### src/rtl/ttl_freq_gen_pkg.sv
// Shared definitions for the TTL frequency generator: FSM states, BCD digit
// constants and the default system clock rate (also used by the meter's
// gate-time divider).
package ttl_freq_gen_pkg;

  localparam int BCD_W          = 4;
  localparam int BCD_MAX        = 9;
  localparam int CLK_HZ_DEFAULT = 50_000_000;

  typedef enum logic [2:0] {
    IDLE,
    CONV,
    CHECK,
    APPLY,
    REJECT
  } state_t;

endpackage

### src/rtl/ttl_freq_gen_if.sv
// Setpoint load channel: a BCD frequency word with a valid/ready handshake.
interface ttl_freq_gen_if
  import ttl_freq_gen_pkg::*;
#(
  parameter int DIGITS = 6
);

  logic                    set_valid;
  logic                    set_ready;
  logic [BCD_W*DIGITS-1:0] set_bcd;

  modport master (output set_valid, output set_bcd, input set_ready);
  modport slave  (input set_valid, input set_bcd, output set_ready);

endinterface

### src/rtl/ttl_freq_gen_bcd_to_bin_seq.sv
// Sequential BCD-to-binary converter: one digit per step, most significant
// digit first, bin = bin*10 + digit.  Flags a non-decimal digit on the step
// that reaches it and marks the step that consumes the last digit.
module ttl_freq_gen_bcd_to_bin_seq
  import ttl_freq_gen_pkg::*;
#(
  parameter int DIGITS = 6,
  parameter int FREQ_W = 20
) (
  input  logic                    clock,
  input  logic                    reset,
  input  logic                    start,
  input  logic                    step,
  input  logic [BCD_W*DIGITS-1:0] bcd,
  output logic [FREQ_W-1:0]       bin,
  output logic                    done,
  output logic                    err
);

  localparam int K_W = (DIGITS > 1) ? $clog2(DIGITS) : 1;
  localparam logic [K_W-1:0] K_MSD = K_W'(DIGITS - 1);

  logic [BCD_W*DIGITS-1:0] bcd_q;
  logic [K_W-1:0]          k;
  logic [FREQ_W-1:0]       bin_q;
  logic [BCD_W-1:0]        digit;

  // The digit under conversion always sits at the top of the shifted word.
  assign digit = bcd_q[BCD_W*DIGITS-1 -: BCD_W];
  assign err   = step && (digit > BCD_W'(BCD_MAX));
  assign done  = step && (k == '0);
  assign bin   = bin_q;

  // Capture the setpoint on start, then fold in one digit per step.
  always_ff @(posedge clock) begin
    // NOTE: the captured word is cleared on reset too, so an aborted
    // conversion can never leak a partial value into a later one.
    if (reset) begin
      bcd_q <= '0;
      k     <= '0;
      bin_q <= '0;
    end else if (start) begin
      bcd_q <= bcd;
      k     <= K_MSD;
      bin_q <= '0;
    end else if (step && !err) begin
      bin_q <= (bin_q << 3) + (bin_q << 1) + FREQ_W'(digit);
      bcd_q <= bcd_q << BCD_W;
      if (k != '0) k <= k - K_W'(1);
    end
  end

endmodule

### src/rtl/ttl_freq_gen.sv
// Programmable TTL square-wave source.  A BCD setpoint in Hz is converted to
// binary, range-checked, and applied to a fractional accumulator that toggles
// ttl_out 2*freq_bin times per CLK_HZ clocks, giving an exact mean frequency.
module ttl_freq_gen
  import ttl_freq_gen_pkg::*;
#(
  parameter int CLK_HZ = CLK_HZ_DEFAULT,
  parameter int DIGITS = 6,
  parameter int FREQ_W = 20,
  parameter int ACC_W  = 27
) (
  input  logic               clock,
  input  logic               reset,
  ttl_freq_gen_if.slave      set_if,
  input  logic               enable,
  output logic               ttl_out,
  output logic [FREQ_W-1:0]  freq_bin,
  output logic               busy,
  output logic               range_err
);

  localparam logic [ACC_W-1:0] CLK_MOD = ACC_W'(CLK_HZ);

  state_t            state, state_nxt;
  logic              accept;
  logic [FREQ_W-1:0] bin;
  logic              conv_done, conv_err;
  logic [ACC_W-1:0]  bin2;
  logic [ACC_W-1:0]  inc, acc, sum;

  assign set_if.set_ready = (state == IDLE) && !reset;
  assign accept           = set_if.set_valid && set_if.set_ready;
  assign busy             = (state == CONV);
  assign bin2             = ACC_W'(bin) << 1;
  assign sum              = acc + inc;

  ttl_freq_gen_bcd_to_bin_seq #(
    .DIGITS (DIGITS),
    .FREQ_W (FREQ_W)
  ) u_conv (
    .clock (clock),
    .reset (reset),
    .start (accept),
    .step  (state == CONV),
    .bcd   (set_if.set_bcd),
    .bin   (bin),
    .done  (conv_done),
    .err   (conv_err)
  );

  // FSM state register.
  always_ff @(posedge clock) begin
    // NOTE: sequential state uses non-blocking assignments so every register
    // samples pre-edge values regardless of block ordering.
    if (reset) state <= IDLE;
    else       state <= state_nxt;
  end

  // Next-state logic: load, convert, range check, then apply or reject.
  always_comb begin
    // NOTE: default first so no path through the case leaves state_nxt
    // unassigned and infers a latch.
    state_nxt = state;
    case (state)
      IDLE:    if (accept) state_nxt = CONV;
      CONV:    if (conv_err) state_nxt = REJECT;
               else if (conv_done) state_nxt = CHECK;
      CHECK:   state_nxt = (bin2 > CLK_MOD) ? REJECT : APPLY;
      APPLY:   state_nxt = IDLE;
      REJECT:  state_nxt = IDLE;
      default: state_nxt = IDLE;
    endcase
  end

  // Active setpoint and sticky error flag.
  always_ff @(posedge clock) begin
    if (reset) begin
      freq_bin  <= '0;
      inc       <= '0;
      range_err <= 1'b0;
    end else if (state == APPLY) begin
      freq_bin  <= bin;
      inc       <= bin2;
      range_err <= 1'b0;
    end else if (state == REJECT) begin
      range_err <= 1'b1;
    end
  end

  // Fractional accumulator: phase restarts on apply, freezes while disabled.
  always_ff @(posedge clock) begin
    if (reset) begin
      acc     <= '0;
      ttl_out <= 1'b0;
    end else if (state == APPLY) begin
      acc     <= '0;
      ttl_out <= 1'b0;
    end else if (!enable || inc == '0) begin
      ttl_out <= 1'b0;
    end else if (sum >= CLK_MOD) begin
      acc     <= sum - CLK_MOD;
      ttl_out <= ~ttl_out;
    end else begin
      acc     <= sum;
    end
  end

endmodule

### src/flat_wrapper.sv
// flat-port wrapper written by rule: the top's interface ports become plain ports
module ttl_freq_gen_flat import ttl_freq_gen_pkg::*;
#(
  parameter int CLK_HZ = CLK_HZ_DEFAULT,
  parameter int DIGITS = 6,
  parameter int FREQ_W = 20,
  parameter int ACC_W  = 27
)
  (clock, reset, enable, ttl_out, freq_bin, busy, range_err, set_if_set_valid, set_if_set_bcd, set_if_set_ready);
  ttl_freq_gen_if #(.DIGITS(DIGITS)) set_if_i ();
  input  logic clock;
  input  logic reset;
  input  logic enable;
  output logic ttl_out;
  output logic [FREQ_W-1:0] freq_bin;
  output logic busy;
  output logic range_err;
  input wire logic [$bits(set_if_i.set_valid)-1:0] set_if_set_valid;
  input wire logic [$bits(set_if_i.set_bcd)-1:0] set_if_set_bcd;
  output wire logic [$bits(set_if_i.set_ready)-1:0] set_if_set_ready;
  assign set_if_i.set_valid = set_if_set_valid;
  assign set_if_i.set_bcd = set_if_set_bcd;
  assign set_if_set_ready = set_if_i.set_ready;
  ttl_freq_gen #(.CLK_HZ(CLK_HZ), .DIGITS(DIGITS), .FREQ_W(FREQ_W), .ACC_W(ACC_W)) u_core (.clock(clock), .reset(reset), .set_if(set_if_i), .enable(enable), .ttl_out(ttl_out), .freq_bin(freq_bin), .busy(busy), .range_err(range_err));
endmodule
### config.mk
export PLATFORM = asap7
export DESIGN_NAME = ttl_freq_gen_flat
export DESIGN_NICKNAME = d
export VERILOG_FILES = /design/src/rtl/ttl_freq_gen_pkg.sv /design/src/rtl/ttl_freq_gen_if.sv /design/src/rtl/ttl_freq_gen_bcd_to_bin_seq.sv /design/src/rtl/ttl_freq_gen.sv /design/src/flat_wrapper.sv
export SDC_FILE = /design/constraint.sdc
export NUM_CORES = 1
export LEC_CHECK = 0
export ABC_AREA = 1
export BUFFER_PORTS_ARGS = -buffer_cell BUFx2_ASAP7_75t_R
export CELL_PAD_IN_SITES_DETAIL_PLACEMENT = 1
export CELL_PAD_IN_SITES_GLOBAL_PLACEMENT = 1
export CORE_ASPECT_RATIO = 1.25
export CORE_UTILIZATION = 45
export CORNER = WC
export DETAILED_ROUTE_END_ITERATION = 10
export PLACE_DENSITY_LB_ADDON = 0.1
export SYNTH_ARGS = -nofsm -noshare
export SYNTH_HDL_FRONTEND = slang
export SYNTH_SLANG_ARGS = --single-unit
export TNS_END_PERCENT = 50
### constraint.sdc
# times in ps, capacitances in fF
create_clock -name clock -period 889 [get_ports clock]
set_clock_uncertainty 20 [all_clocks]
set_input_delay 88.9 -clock clock [delete_from_list [all_inputs] [get_ports clock]]
set_output_delay 88.9 -clock clock [all_outputs]
set_load 2 [all_outputs]
==> results_dict.tcl, run 1 <==
set metrics [dict create \
    max_slew_margin_pct 26.5 \
    area_growth_pct 5.63 \
    cap_violations 0 \
    crit_type "reg2reg" \
    crit_path_max_fanout 18 \
    worst_pin_slew_ps 235 \
    dpl.cell_count 1225 \
    arrival_ps 882 \
    outcome "completed" \
    clock_latency_ps 101 \
    seq_area_um2 28.6 \
    hpwl_um 2230 \
    cp.required_ps 948 \
    rows 68 \
    p_leak_nw 1720 \
    grt_usage_pct 10.1 \
    power_density_nw_per_um2 2170 \
    vias_per_cell 6.94 \
    hp-class "in2reg" \
    routed_wl_um 2750 \
    fillers 1936 \
    tritoncts "built" \
    cts_resized 0 \
    diodes 0 \
    setup_viol 0 \
    postRouteAntennaNets 0 \
    globalplace.congestion 0.587 \
    drv_slew 0 \
    chipHeight_um 20.5 \
    grt_overflow_total 0 \
    first_global_vias 8700 \
    grt_pass1_wl_um 4380 \
    irDropWorstVdd_v 0.000709 \
    worst-path-buf-inv 2 \
    die-area_um2 343 \
    cp-start-kind "flip-flop" \
    clockBufferDepth 2 \
    finalNonFillerCells 1240 \
    max_stage_delay_ps 120 \
    combPwrFrac_pct 35.0 \
    min_period_ps 823 \
    synth_top_area_share_pct 23.3 \
    min_period_over_period_pct 92.6 \
    die_w_um 16.8 \
    coreArea_um2 271 \
    cts-buffers-inserted 9 \
    synthTopCellsByArea "DFFHQNx1 23%, XOR2x2 9.0%, AOI21x1 8.7%" \
    tns_ps 0 \
    nets 1133 \
    cts_hold_buf 0 \
    intPower_uw 181 \
    yosys_warnings 1 \
    htreeDepth 3 \
    cts_setup_buffers 0 \
    syn_area_um2 123 \
    rsz0062_at_grt "no" \
    multi_input_area_um2 83.7 \
    cts_sinks 98 \
    drt-initial-drc-count 106 \
    io-pin-count 52 \
    route.detailed.drc 0 \
    routedWlPerCell_um 2.22 \
    cp_slowest_cell "DFFHQNx1" \
    syn_area_per_cell_um2 0.115 \
    drive_gt1_share_pct 31.3 \
    cts.reportedPaths.clkPinSlew_ps 49 \
    cts-root-buf "BUFx4" \
    max_freq_mhz 1210 \
    yosys.area.top_type "DFFHQNx1" \
    crit_family "compound AO/OA/AOI/OAI gates" \
    start_util_pct 45.3 \
    cp-end-kind "flip-flop" \
    ys_ff_latch 98 \
    hold_viol_final 0 \
    dr_total_vias 8608 \
    clkPwrFrac_pct 21.2 \
    sequentialPowerShare_pct 43.8 \
    power_switching_share_pct 35.1 \
    critical_path.cell_chain "NOR2x2, FAx1, INVx1, NAND2x1, AOI21x1, AOI21x1, OAI21x1, XNOR2x2, NOR2x1, NAND2x1, OAI21x1, NAND2x1, AOI21x1, BUFx5, OA21x2, OA21x2" \
    place.port_buffers 51 \
    grt_max_degree 44 \
    synthesis.nets 1104 \
    netlist_instances 1071 \
    yosysSeqAreaShare_pct 23.3 \
    synthDistinctLibCells 32 \
    power.switching_uw 98.6 \
    drtPass1Iterations 4 \
]
==> cell usage after synthesis <==
| master | number |
|---|---|
| NAND2x2 | 5 |
| BUFx6f | 4 |
| NAND3x1 | 11 |
| FAx1 | 5 |
| OR4x1 | 5 |
| INVx2 | 8 |
| OR5x1 | 1 |
| AOI21x1 | 92 |
| NOR2x2 | 5 |
| BUFx2 | 40 |
| AND2x2 | 81 |
| NOR3x1 | 2 |
| XOR2x2 | 69 |
| AO32x1 | 11 |
| OR2x2 | 1 |
| DFFHQNx1 | 98 |
| OAI22x1 | 1 |
| AOI211x1 | 1 |
| AO21x1 | 90 |
| BUFx4f | 1 |
| OR3x1 | 5 |
| AOI22x1 | 1 |
| INVx1 | 145 |
| NOR2x1 | 111 |
| OA21x2 | 64 |
| XNOR2x2 | 22 |
| OA211x2 | 6 |
| OAI21x1 | 63 |
| NAND2x1 | 82 |
| AO221x1 | 13 |
| AND3x1 | 24 |
| MAJx2 | 4 |
==> metrics by stage <==
| step | utilization [%] | hold WS, ps | worst slack, ps | area [µm²] | power [mW] |
|---|---|---|---|---|---|
| floorplan | - | 55.4 | 107 | 123 | 0.215 |
| global placement | 47.2 | 57.4 | 87.3 | 128 | 0.226 |
| detailed placement | 47.2 | 58.5 | 78.2 | 128 | 0.226 |
| CTS | 47.9 | 5.98 | 68.6 | 130 | 0.283 |
| global route | 47.9 | 0.550 | 27.1 | 130 | 0.291 |
| finish | 47.9 | 10.8 | 65.6 | 130 | 0.281 |
==> registers in the layout, indices dropped and copies added, names as in the netlist <==
register,count
u_core.acc,26
u_core.freq_bin,20
u_core.range_err,1
u_core.state,3
u_core.ttl_out,1
u_core.u_conv.bcd_q,24
u_core.u_conv.bin,20
u_core.u_conv.k,3
==> routing by layer <==
| layer | wire (µm) | GRT usage (%) |
|---|---|---|
| M2 | 1100 | 21.4 |
| M3 | 1500 | 23.1 |
| M4 | 97 | 1.55 |
| M5 | 52 | 2.09 |
| M6 | 0 | 0 |
| M7 | 0 | 0 |
==> worst paths after layout <==
kind / startpoint / end / slack (ps) / depth (start not counted)
worst max-delay path: u_core.freq_bin[0]$_SDFFE_PP0P_ / u_core.ttl_out$_SDFFE_PP0P_ / 66 / 16
worst min-delay path: set_if_set_bcd[6] / u_core.u_conv.bcd_q[6]$_SDFFE_PP0P_ / 11 / 2
worst max register to register: u_core.freq_bin[0]$_SDFFE_PP0P_ / u_core.ttl_out$_SDFFE_PP0P_ / 66 / 16
worst min register to register: u_core.u_conv.bin[19]$_SDFFE_PP0P_ / u_core.freq_bin[19]$_SDFFE_PP0P_ / 51 / 1
==> layout by cell type, fill, tap and decap left out, types with 6 or more instances in the layout <==
cell / synthesis / routed
OA21x2: 64 / 64
AND3x1: 24 / 24
INVx1: 145 / 142
AO221x1: 13 / 13
AO21x1: 90 / 90
AO32x1: 11 / 11
INVx2: 8 / 11
BUFx2: 40 / 60
AOI21x1: 92 / 92
DFFHQNx1: 98 / 98
NOR2x1: 111 / 111
XNOR2x2: 22 / 22
OA211x2: 6 / 6
OAI21x1: 63 / 63
NAND2x1: 82 / 82
XOR2x2: 69 / 69
AND2x2: 81 / 81
BUFx4: 0 / 9
NAND3x1: 11 / 11
==> area by class of cell <==
cell class              instances  area share, %
clock inverters                 4          0.472
well taps                     136           3.06
flip-flops and latches         98           22.0
clock buffers                  11          0.956
repair buffers                 63           3.60
multi-input cells             775           64.6
inverters                     153           5.29
==> power by group through the flow <==
stage / Combinational [mW] / Clock, mW / Sequential [mW]
finish: 0.0984 / 0.0595 / 0.123
global route: 0.103 / 0.0638 / 0.124
CTS: 0.0990 / 0.0607 / 0.123
detailed placement: 0.0987 / 0 / 0.128
global placement: 0.0984 / 0 / 0.128
floorplan: 0.0890 / 0 / 0.126
==> kinds of logic after synthesis <==
| logic type | Yosys count | share of synthesized area (%) |
|---|---|---|
| compound gates | 342 | 30.0 |
| xor+xnor | 91 | 11.9 |
| simple gates | 333 | 25.1 |
| buf+inv | 198 | 8.49 |
| fa+ha+maj | 9 | 1.26 |
| flops | 98 | 23.3 |
==> worst reg2reg max path: stages (launching register included) <==
cell and delay, ps:
DFFHQNx1 120, NOR2x2 40, FAx1 44, INVx1 37, NAND2x1 40, AOI21x1 34
AOI21x1 34, OAI21x1 36, XNOR2x2 58, NOR2x1 40, NAND2x1 24, OAI21x1 45
NAND2x1 35, AOI21x1 39, BUFx5 69, OA21x2 54, OA21x2 31
(Power assumes the default switching activity.)
==> run 2: changes to the inputs <==
==> constraint.sdc (replaced) <==
# times in ps, capacitances in fF
create_clock -name clock -period 990 [get_ports clock]
set_clock_uncertainty 20 [all_clocks]
set_input_delay 99 -clock clock [delete_from_list [all_inputs] [get_ports clock]]
set_output_delay 99 -clock clock [all_outputs]
set_load 2 [all_outputs]
==> results_dict.tcl, run 2 (synthesis gave the netlist of run 1 again) <==
set metrics [dict create \
    reg2regPathDepth 16 \
    hold_viol_final 0 \
    routed_wl_um 2740 \
    vias_per_cell 7.04 \
    regMostFlops "u_core.acc" \
    cp-end-kind "flip-flop" \
    cts-buffers-inserted 9 \
    cts_sinks 98 \
    cts_setup_buffers 0 \
    min_period_ps 896 \
    largest_register_ffs 26 \
    p_leak_nw 1720 \
    max_stage_delay_ps 121 \
    first_global_vias 8503 \
    diodes 0 \
    tritoncts "built" \
    setup_viol 0 \
    postRouteAntennaNets 0 \
    hold_depth 2 \
    place.port_buffers 51 \
    reg2reg_to "u_core.acc[7]$_SDFFE_PP0N_" \
    die_w_um 16.8 \
    critical_path.cell_chain "NOR2x2, FAx1, INVx1, NAND2x1, AOI21x1, AOI21x1, OAI21x1, XNOR2x2, NOR2x1, NAND2x1, OAI21x1, NAND2x1, AOI21x1, BUFx6f, XOR2x2, AOI21x1" \
    route.detailed.drc 0 \
    grt_max_degree 44 \
    setup.worst_path.start "u_core.freq_bin[0]$_SDFFE_PP0P_" \
    whs_endpoint "u_core.u_conv.bcd_q[4]$_SDFFE_PP0P_" \
    arrival_ps 953 \
    drive_gt1_share_pct 31.2 \
    clockBufferDepth 2 \
    crit_path_max_fanout 14 \
    tns_ps 0 \
    globalplace.congestion 0.585 \
    rsz0062_at_grt "no" \
    layout_common_cells "142 x INVx1, 111 x NOR2x1, 98 x DFFHQNx1, 92 x AOI21x1, 90 x AO21x1" \
    cts.reportedPaths.clkPinSlew_ps 50 \
    cts-root-buf "BUFx4" \
    io-pin-count 52 \
    cts_hold_buf 0 \
    cp_common_cell "AOI21x1" \
    nets 1130 \
    fin_hold_ws_ps 20.3 \
    start_util_pct 45.3 \
    chipHeight_um 20.5 \
    grt_overflow_total 0 \
    max_freq_mhz 1120 \
    outcome "completed" \
    clock_latency_ps 101 \
    fillers 1945 \
    area_growth_pct 5.71 \
    irDropWorstVdd_v 0.000701 \
    worst_pin_slew_ps 228 \
    seq_area_um2 28.6 \
    htreeDepth 3 \
    grt_usage_pct 9.97 \
    crit_type "reg2reg" \
    min_period_over_period_pct 90.5 \
    dr_total_vias 8709 \
    drt-initial-drc-count 183 \
    coreArea_um2 271 \
    cap_violations 0 \
    rows 68 \
    final_common_cell "INVx1" \
    power_density_nw_per_um2 2000 \
    routedWlPerCell_um 2.22 \
    drtPass1Iterations 4 \
    drv_slew 0 \
    grt_pass1_wl_um 4330 \
    top_regs "u_core.acc (26), u_core.u_conv.bcd_q (24)" \
    cts_resized 0 \
    multi_input_area_um2 83.7 \
    hpwl_um 2220 \
    die-area_um2 343 \
    hp-class "in2reg" \
    cp-start-kind "flip-flop" \
    max_slew_margin_pct 28.6 \
    r2r_setup_slack_ps 94 \
    cp_slowest_cell "DFFHQNx1" \
    hold_start "set_if_set_bcd[4]" \
    r2r-start "u_core.freq_bin[0]$_SDFFE_PP0P_" \
    cp.required_ps 1047 \
]
run 2: metal layers:
metal / part of all wire [%] / wire length [µm] / GRT usage [%] / vias up
M2: 41 / 1110 / 21.5 / 4889
M4: 3.4 / 94 / 1.69 / 57
M3: 54 / 1480 / 22.5 / 246
M7: 0 / 0 / 0 / -
M1: - / - / - / 3517
M5: 2.1 / 58 / 2.00 / 0
M6: 0 / 0 / 0 / 0
run 2: stage by stage:
step	worst slack (ps)	cell area, µm²	std cells	util [%]	power, mW
after floorplan	208	123	1071	-	0.193
after global placement	114	128	1222	47.1	0.203
after detailed placement	99.3	128	1222	47.1	0.203
after CTS	92.9	130	1237	47.9	0.261
after global routing	45.7	130	1237	47.9	0.268
final	94.4	130	1237	47.9	0.259
run 2: how the worst max path moves through the flow:
stage          depth (start not counted)  slack [ps]                     endpoint
2_1_floorplan                         20         208  u_core.acc[24]$_SDFFE_PP0N_
3_3_place_gp                          17         114  u_core.acc[11]$_SDFFE_PP0N_
3_5_place_dp                          17          99  u_core.acc[11]$_SDFFE_PP0N_
4_1_cts                               17          93  u_core.acc[11]$_SDFFE_PP0N_
5_1_grt                               17          46  u_core.acc[11]$_SDFFE_PP0N_
6_report                              16          94   u_core.acc[7]$_SDFFE_PP0N_
run 2: worst max-delay path, delay by kind of cell (launching register included):
kind | cells | cell delay, ps
AOI/OAI and AO/OA | 6 | 240
and+or+nand+nor | 5 | 181
DFF | 1 | 121
buffers and inverters | 2 | 118
xor gates and xnor gates | 2 | 106
adders and majority gates | 1 | 80
run 2: cell type report:
type | instances | area share [%]
Multi-Input combinational cell | 775 | 64.5
Sequential cell | 98 | 22.0
Inverter | 153 | 5.28
Timing Repair Buffer | 60 | 3.43
Tap cell | 136 | 3.06
Clock buffer | 12 | 1.26
Clock inverter | 3 | 0.416
run 2: report_power, final:
part	total [mW]	internal (mW)	switching (mW)
Combinational	0.0880	0.0400	0.0465
Sequential	0.111	0.102	0.00821
Clock	0.0607	0.0267	0.0340
==> run 3: changes to the inputs <==
==> constraint.sdc (replaced) <==
# times in ps, capacitances in fF
create_clock -name clock -period 860 [get_ports clock]
set_clock_uncertainty 20 [all_clocks]
set_input_delay 86 -clock clock [delete_from_list [all_inputs] [get_ports clock]]
set_output_delay 86 -clock clock [all_outputs]
set_load 2 [all_outputs]
==> results_dict.tcl, run 3 (synthesis gave the netlist of run 1 again) <==
set metrics [dict create \
    outcome "completed" \
    drv_slew 0 \
    fillers 1939 \
    irDropWorstVdd_v 0.000863 \
    chipHeight_um 20.5 \
    globalplace.congestion 0.587 \
    crit_type "reg2reg" \
    tritoncts "built" \
    top_usage_layer "M3" \
    grtUsagem2_pct 22.0 \
    coreArea_um2 271 \
    cts_setup_buffers 0 \
    power_uw 302 \
    setup_viol 0 \
    cts_hold_buf 0 \
    drt-initial-drc-count 151 \
    cp-end-kind "flip-flop" \
    routedWlPerCell_um 2.22 \
    hold_depth 2 \
    grt_pass1_wl_um 4410 \
    postRouteAntennaNets 0 \
    r2r_setup_slack_ps 54 \
    grt_usage_pct 10.1 \
    nets 1140 \
    rsz0062_at_grt "no" \
    min_period_ps 806 \
    cts_sinks 98 \
    largest_register_ffs 26 \
    hold_start "set_if_set_bcd[5]" \
    top_regs "u_core.acc (26), u_core.u_conv.bcd_q (24)" \
    die_w_um 16.8 \
    grt_overflow_total 0 \
    dpl_cell_area_um2 128 \
    place.port_buffers 51 \
    route.detailed.drc 0 \
    start_util_pct 45.3 \
    gr-usage-m3_pct 23.2 \
    cp.required_ps 921 \
    dr_total_vias 8748 \
    cp-start-kind "flip-flop" \
    rows 68 \
    hp-class "in2reg" \
    hold_viol_final 0 \
    reg2regPathDepth 16 \
    clock_latency_ps 101 \
    clockBufferDepth 2 \
    p_leak_nw 1740 \
    cts_resized 0 \
    cts-buffers-inserted 9 \
    max_freq_mhz 1240 \
    layout_common_cells "142 x INVx1, 111 x NOR2x1, 98 x DFFHQNx1, 92 x AOI21x1, 90 x AO21x1" \
    final_common_cell "INVx1" \
    power_density_nw_per_um2 2310 \
    htreeDepth 3 \
    routed_wl_um 2770 \
    diodes 0 \
    arrival_ps 867 \
    grtUsagem4_pct 1.43 \
    crit_path_max_fanout 9 \
    reg2reg_to "u_core.ttl_out$_SDFFE_PP0P_" \
    cts-root-buf "BUFx4" \
    first_global_vias 8736 \
    min_period_over_period_pct 93.7 \
    cts.reportedPaths.clkPinSlew_ps 49 \
    regMostFlops "u_core.acc" \
    worst_pin_slew_ps 224 \
    vias_per_cell 7.01 \
    whs_endpoint "u_core.u_conv.bcd_q[5]$_SDFFE_PP0P_" \
    final_area_um2 131 \
    io-pin-count 52 \
    grt_max_degree 44 \
    area_growth_pct 6.56 \
    drtPass1Iterations 5 \
    drive_gt1_share_pct 31.8 \
    cap_violations 0 \
    tns_ps 0 \
    hpwl_um 2250 \
    die-area_um2 343 \
    r2r-start "u_core.acc[1]$_SDFFE_PP0N_" \
    max_slew_margin_pct 29.9 \
]
[run 3: worst max path at each step]
stage                                          startpoint                           to  slack, ps  cells after the start
after floorplan           u_core.freq_bin[1]$_SDFFE_PP0P_  u_core.acc[24]$_SDFFE_PP0N_         78                     20
after global placement         u_core.acc[1]$_SDFFE_PP0N_   u_core.acc[7]$_SDFFE_PP0N_         67                     16
after detailed placement       u_core.acc[1]$_SDFFE_PP0N_   u_core.acc[7]$_SDFFE_PP0N_         55                     16
after CTS                      u_core.acc[1]$_SDFFE_PP0N_  u_core.ttl_out$_SDFFE_PP0P_         50                     16
after global routing      u_core.freq_bin[2]$_SDFFE_PP0P_   u_core.acc[7]$_SDFFE_PP0N_         18                     16
final                          u_core.acc[1]$_SDFFE_PP0N_  u_core.ttl_out$_SDFFE_PP0P_         54                     16
[run 3: metal layers]
metal / vias up / share of wire (%) / routed length, µm
M1: 3539 / - / -
M7: - / 0 / 0
M3: 209 / 55 / 1510
M4: 53 / 3.9 / 107
M2: 4947 / 40 / 1100
M5: 0 / 1.8 / 49
M6: 0 / 0 / 0
[run 3: layout make-up]
cell class | count | area [µm²] | share of cell area, %
clock inverter | 4 | 0.816 | 0.624
multi-input combinational | 775 | 83.7 | 64.0
timing repair buffer | 70 | 5.16 | 3.95
sequential | 98 | 28.6 | 21.9
tap | 136 | 3.97 | 3.03
inverter | 153 | 6.85 | 5.24
clock buffer | 12 | 1.68 | 1.28
[run 3: power by group]
group	switching (mW)	internal (mW)	total, mW
registers	0.00926	0.118	0.127
logic	0.0540	0.0464	0.102
clock network	0.0406	0.0322	0.0728
total	0.104	0.196	0.302
[run 3: through the flow]
stage | instances | setup WS, ps | hold WS (ps) | utilization [%]
2_1_floorplan | 1071 | 78.3 | 55.4 | -
3_3_place_gp | 1229 | 67.0 | 58.1 | 47.3
3_5_place_dp | 1229 | 55.0 | 58.9 | 47.3
4_1_cts | 1245 | 50.5 | 3.80 | 48.2
5_1_grt | 1248 | 17.7 | 1.21 | 48.3
6_report | 1248 | 54.2 | 9.17 | 48.3
[run 3: critical path, stage by stage, from the launching register on]
cell and delay (ps):
DFFHQNx1 119, NOR2x2 31, FAx1 37, INVx1 37, NAND2x1 30, AOI21x1 41, AOI21x1 31, OAI21x1 43
XNOR2x2 75, NOR2x1 39, NAND2x1 24, OAI21x1 43, NAND2x1 33, AOI21x1 49, BUFx3 60, OA21x2 41
OA21x2 31
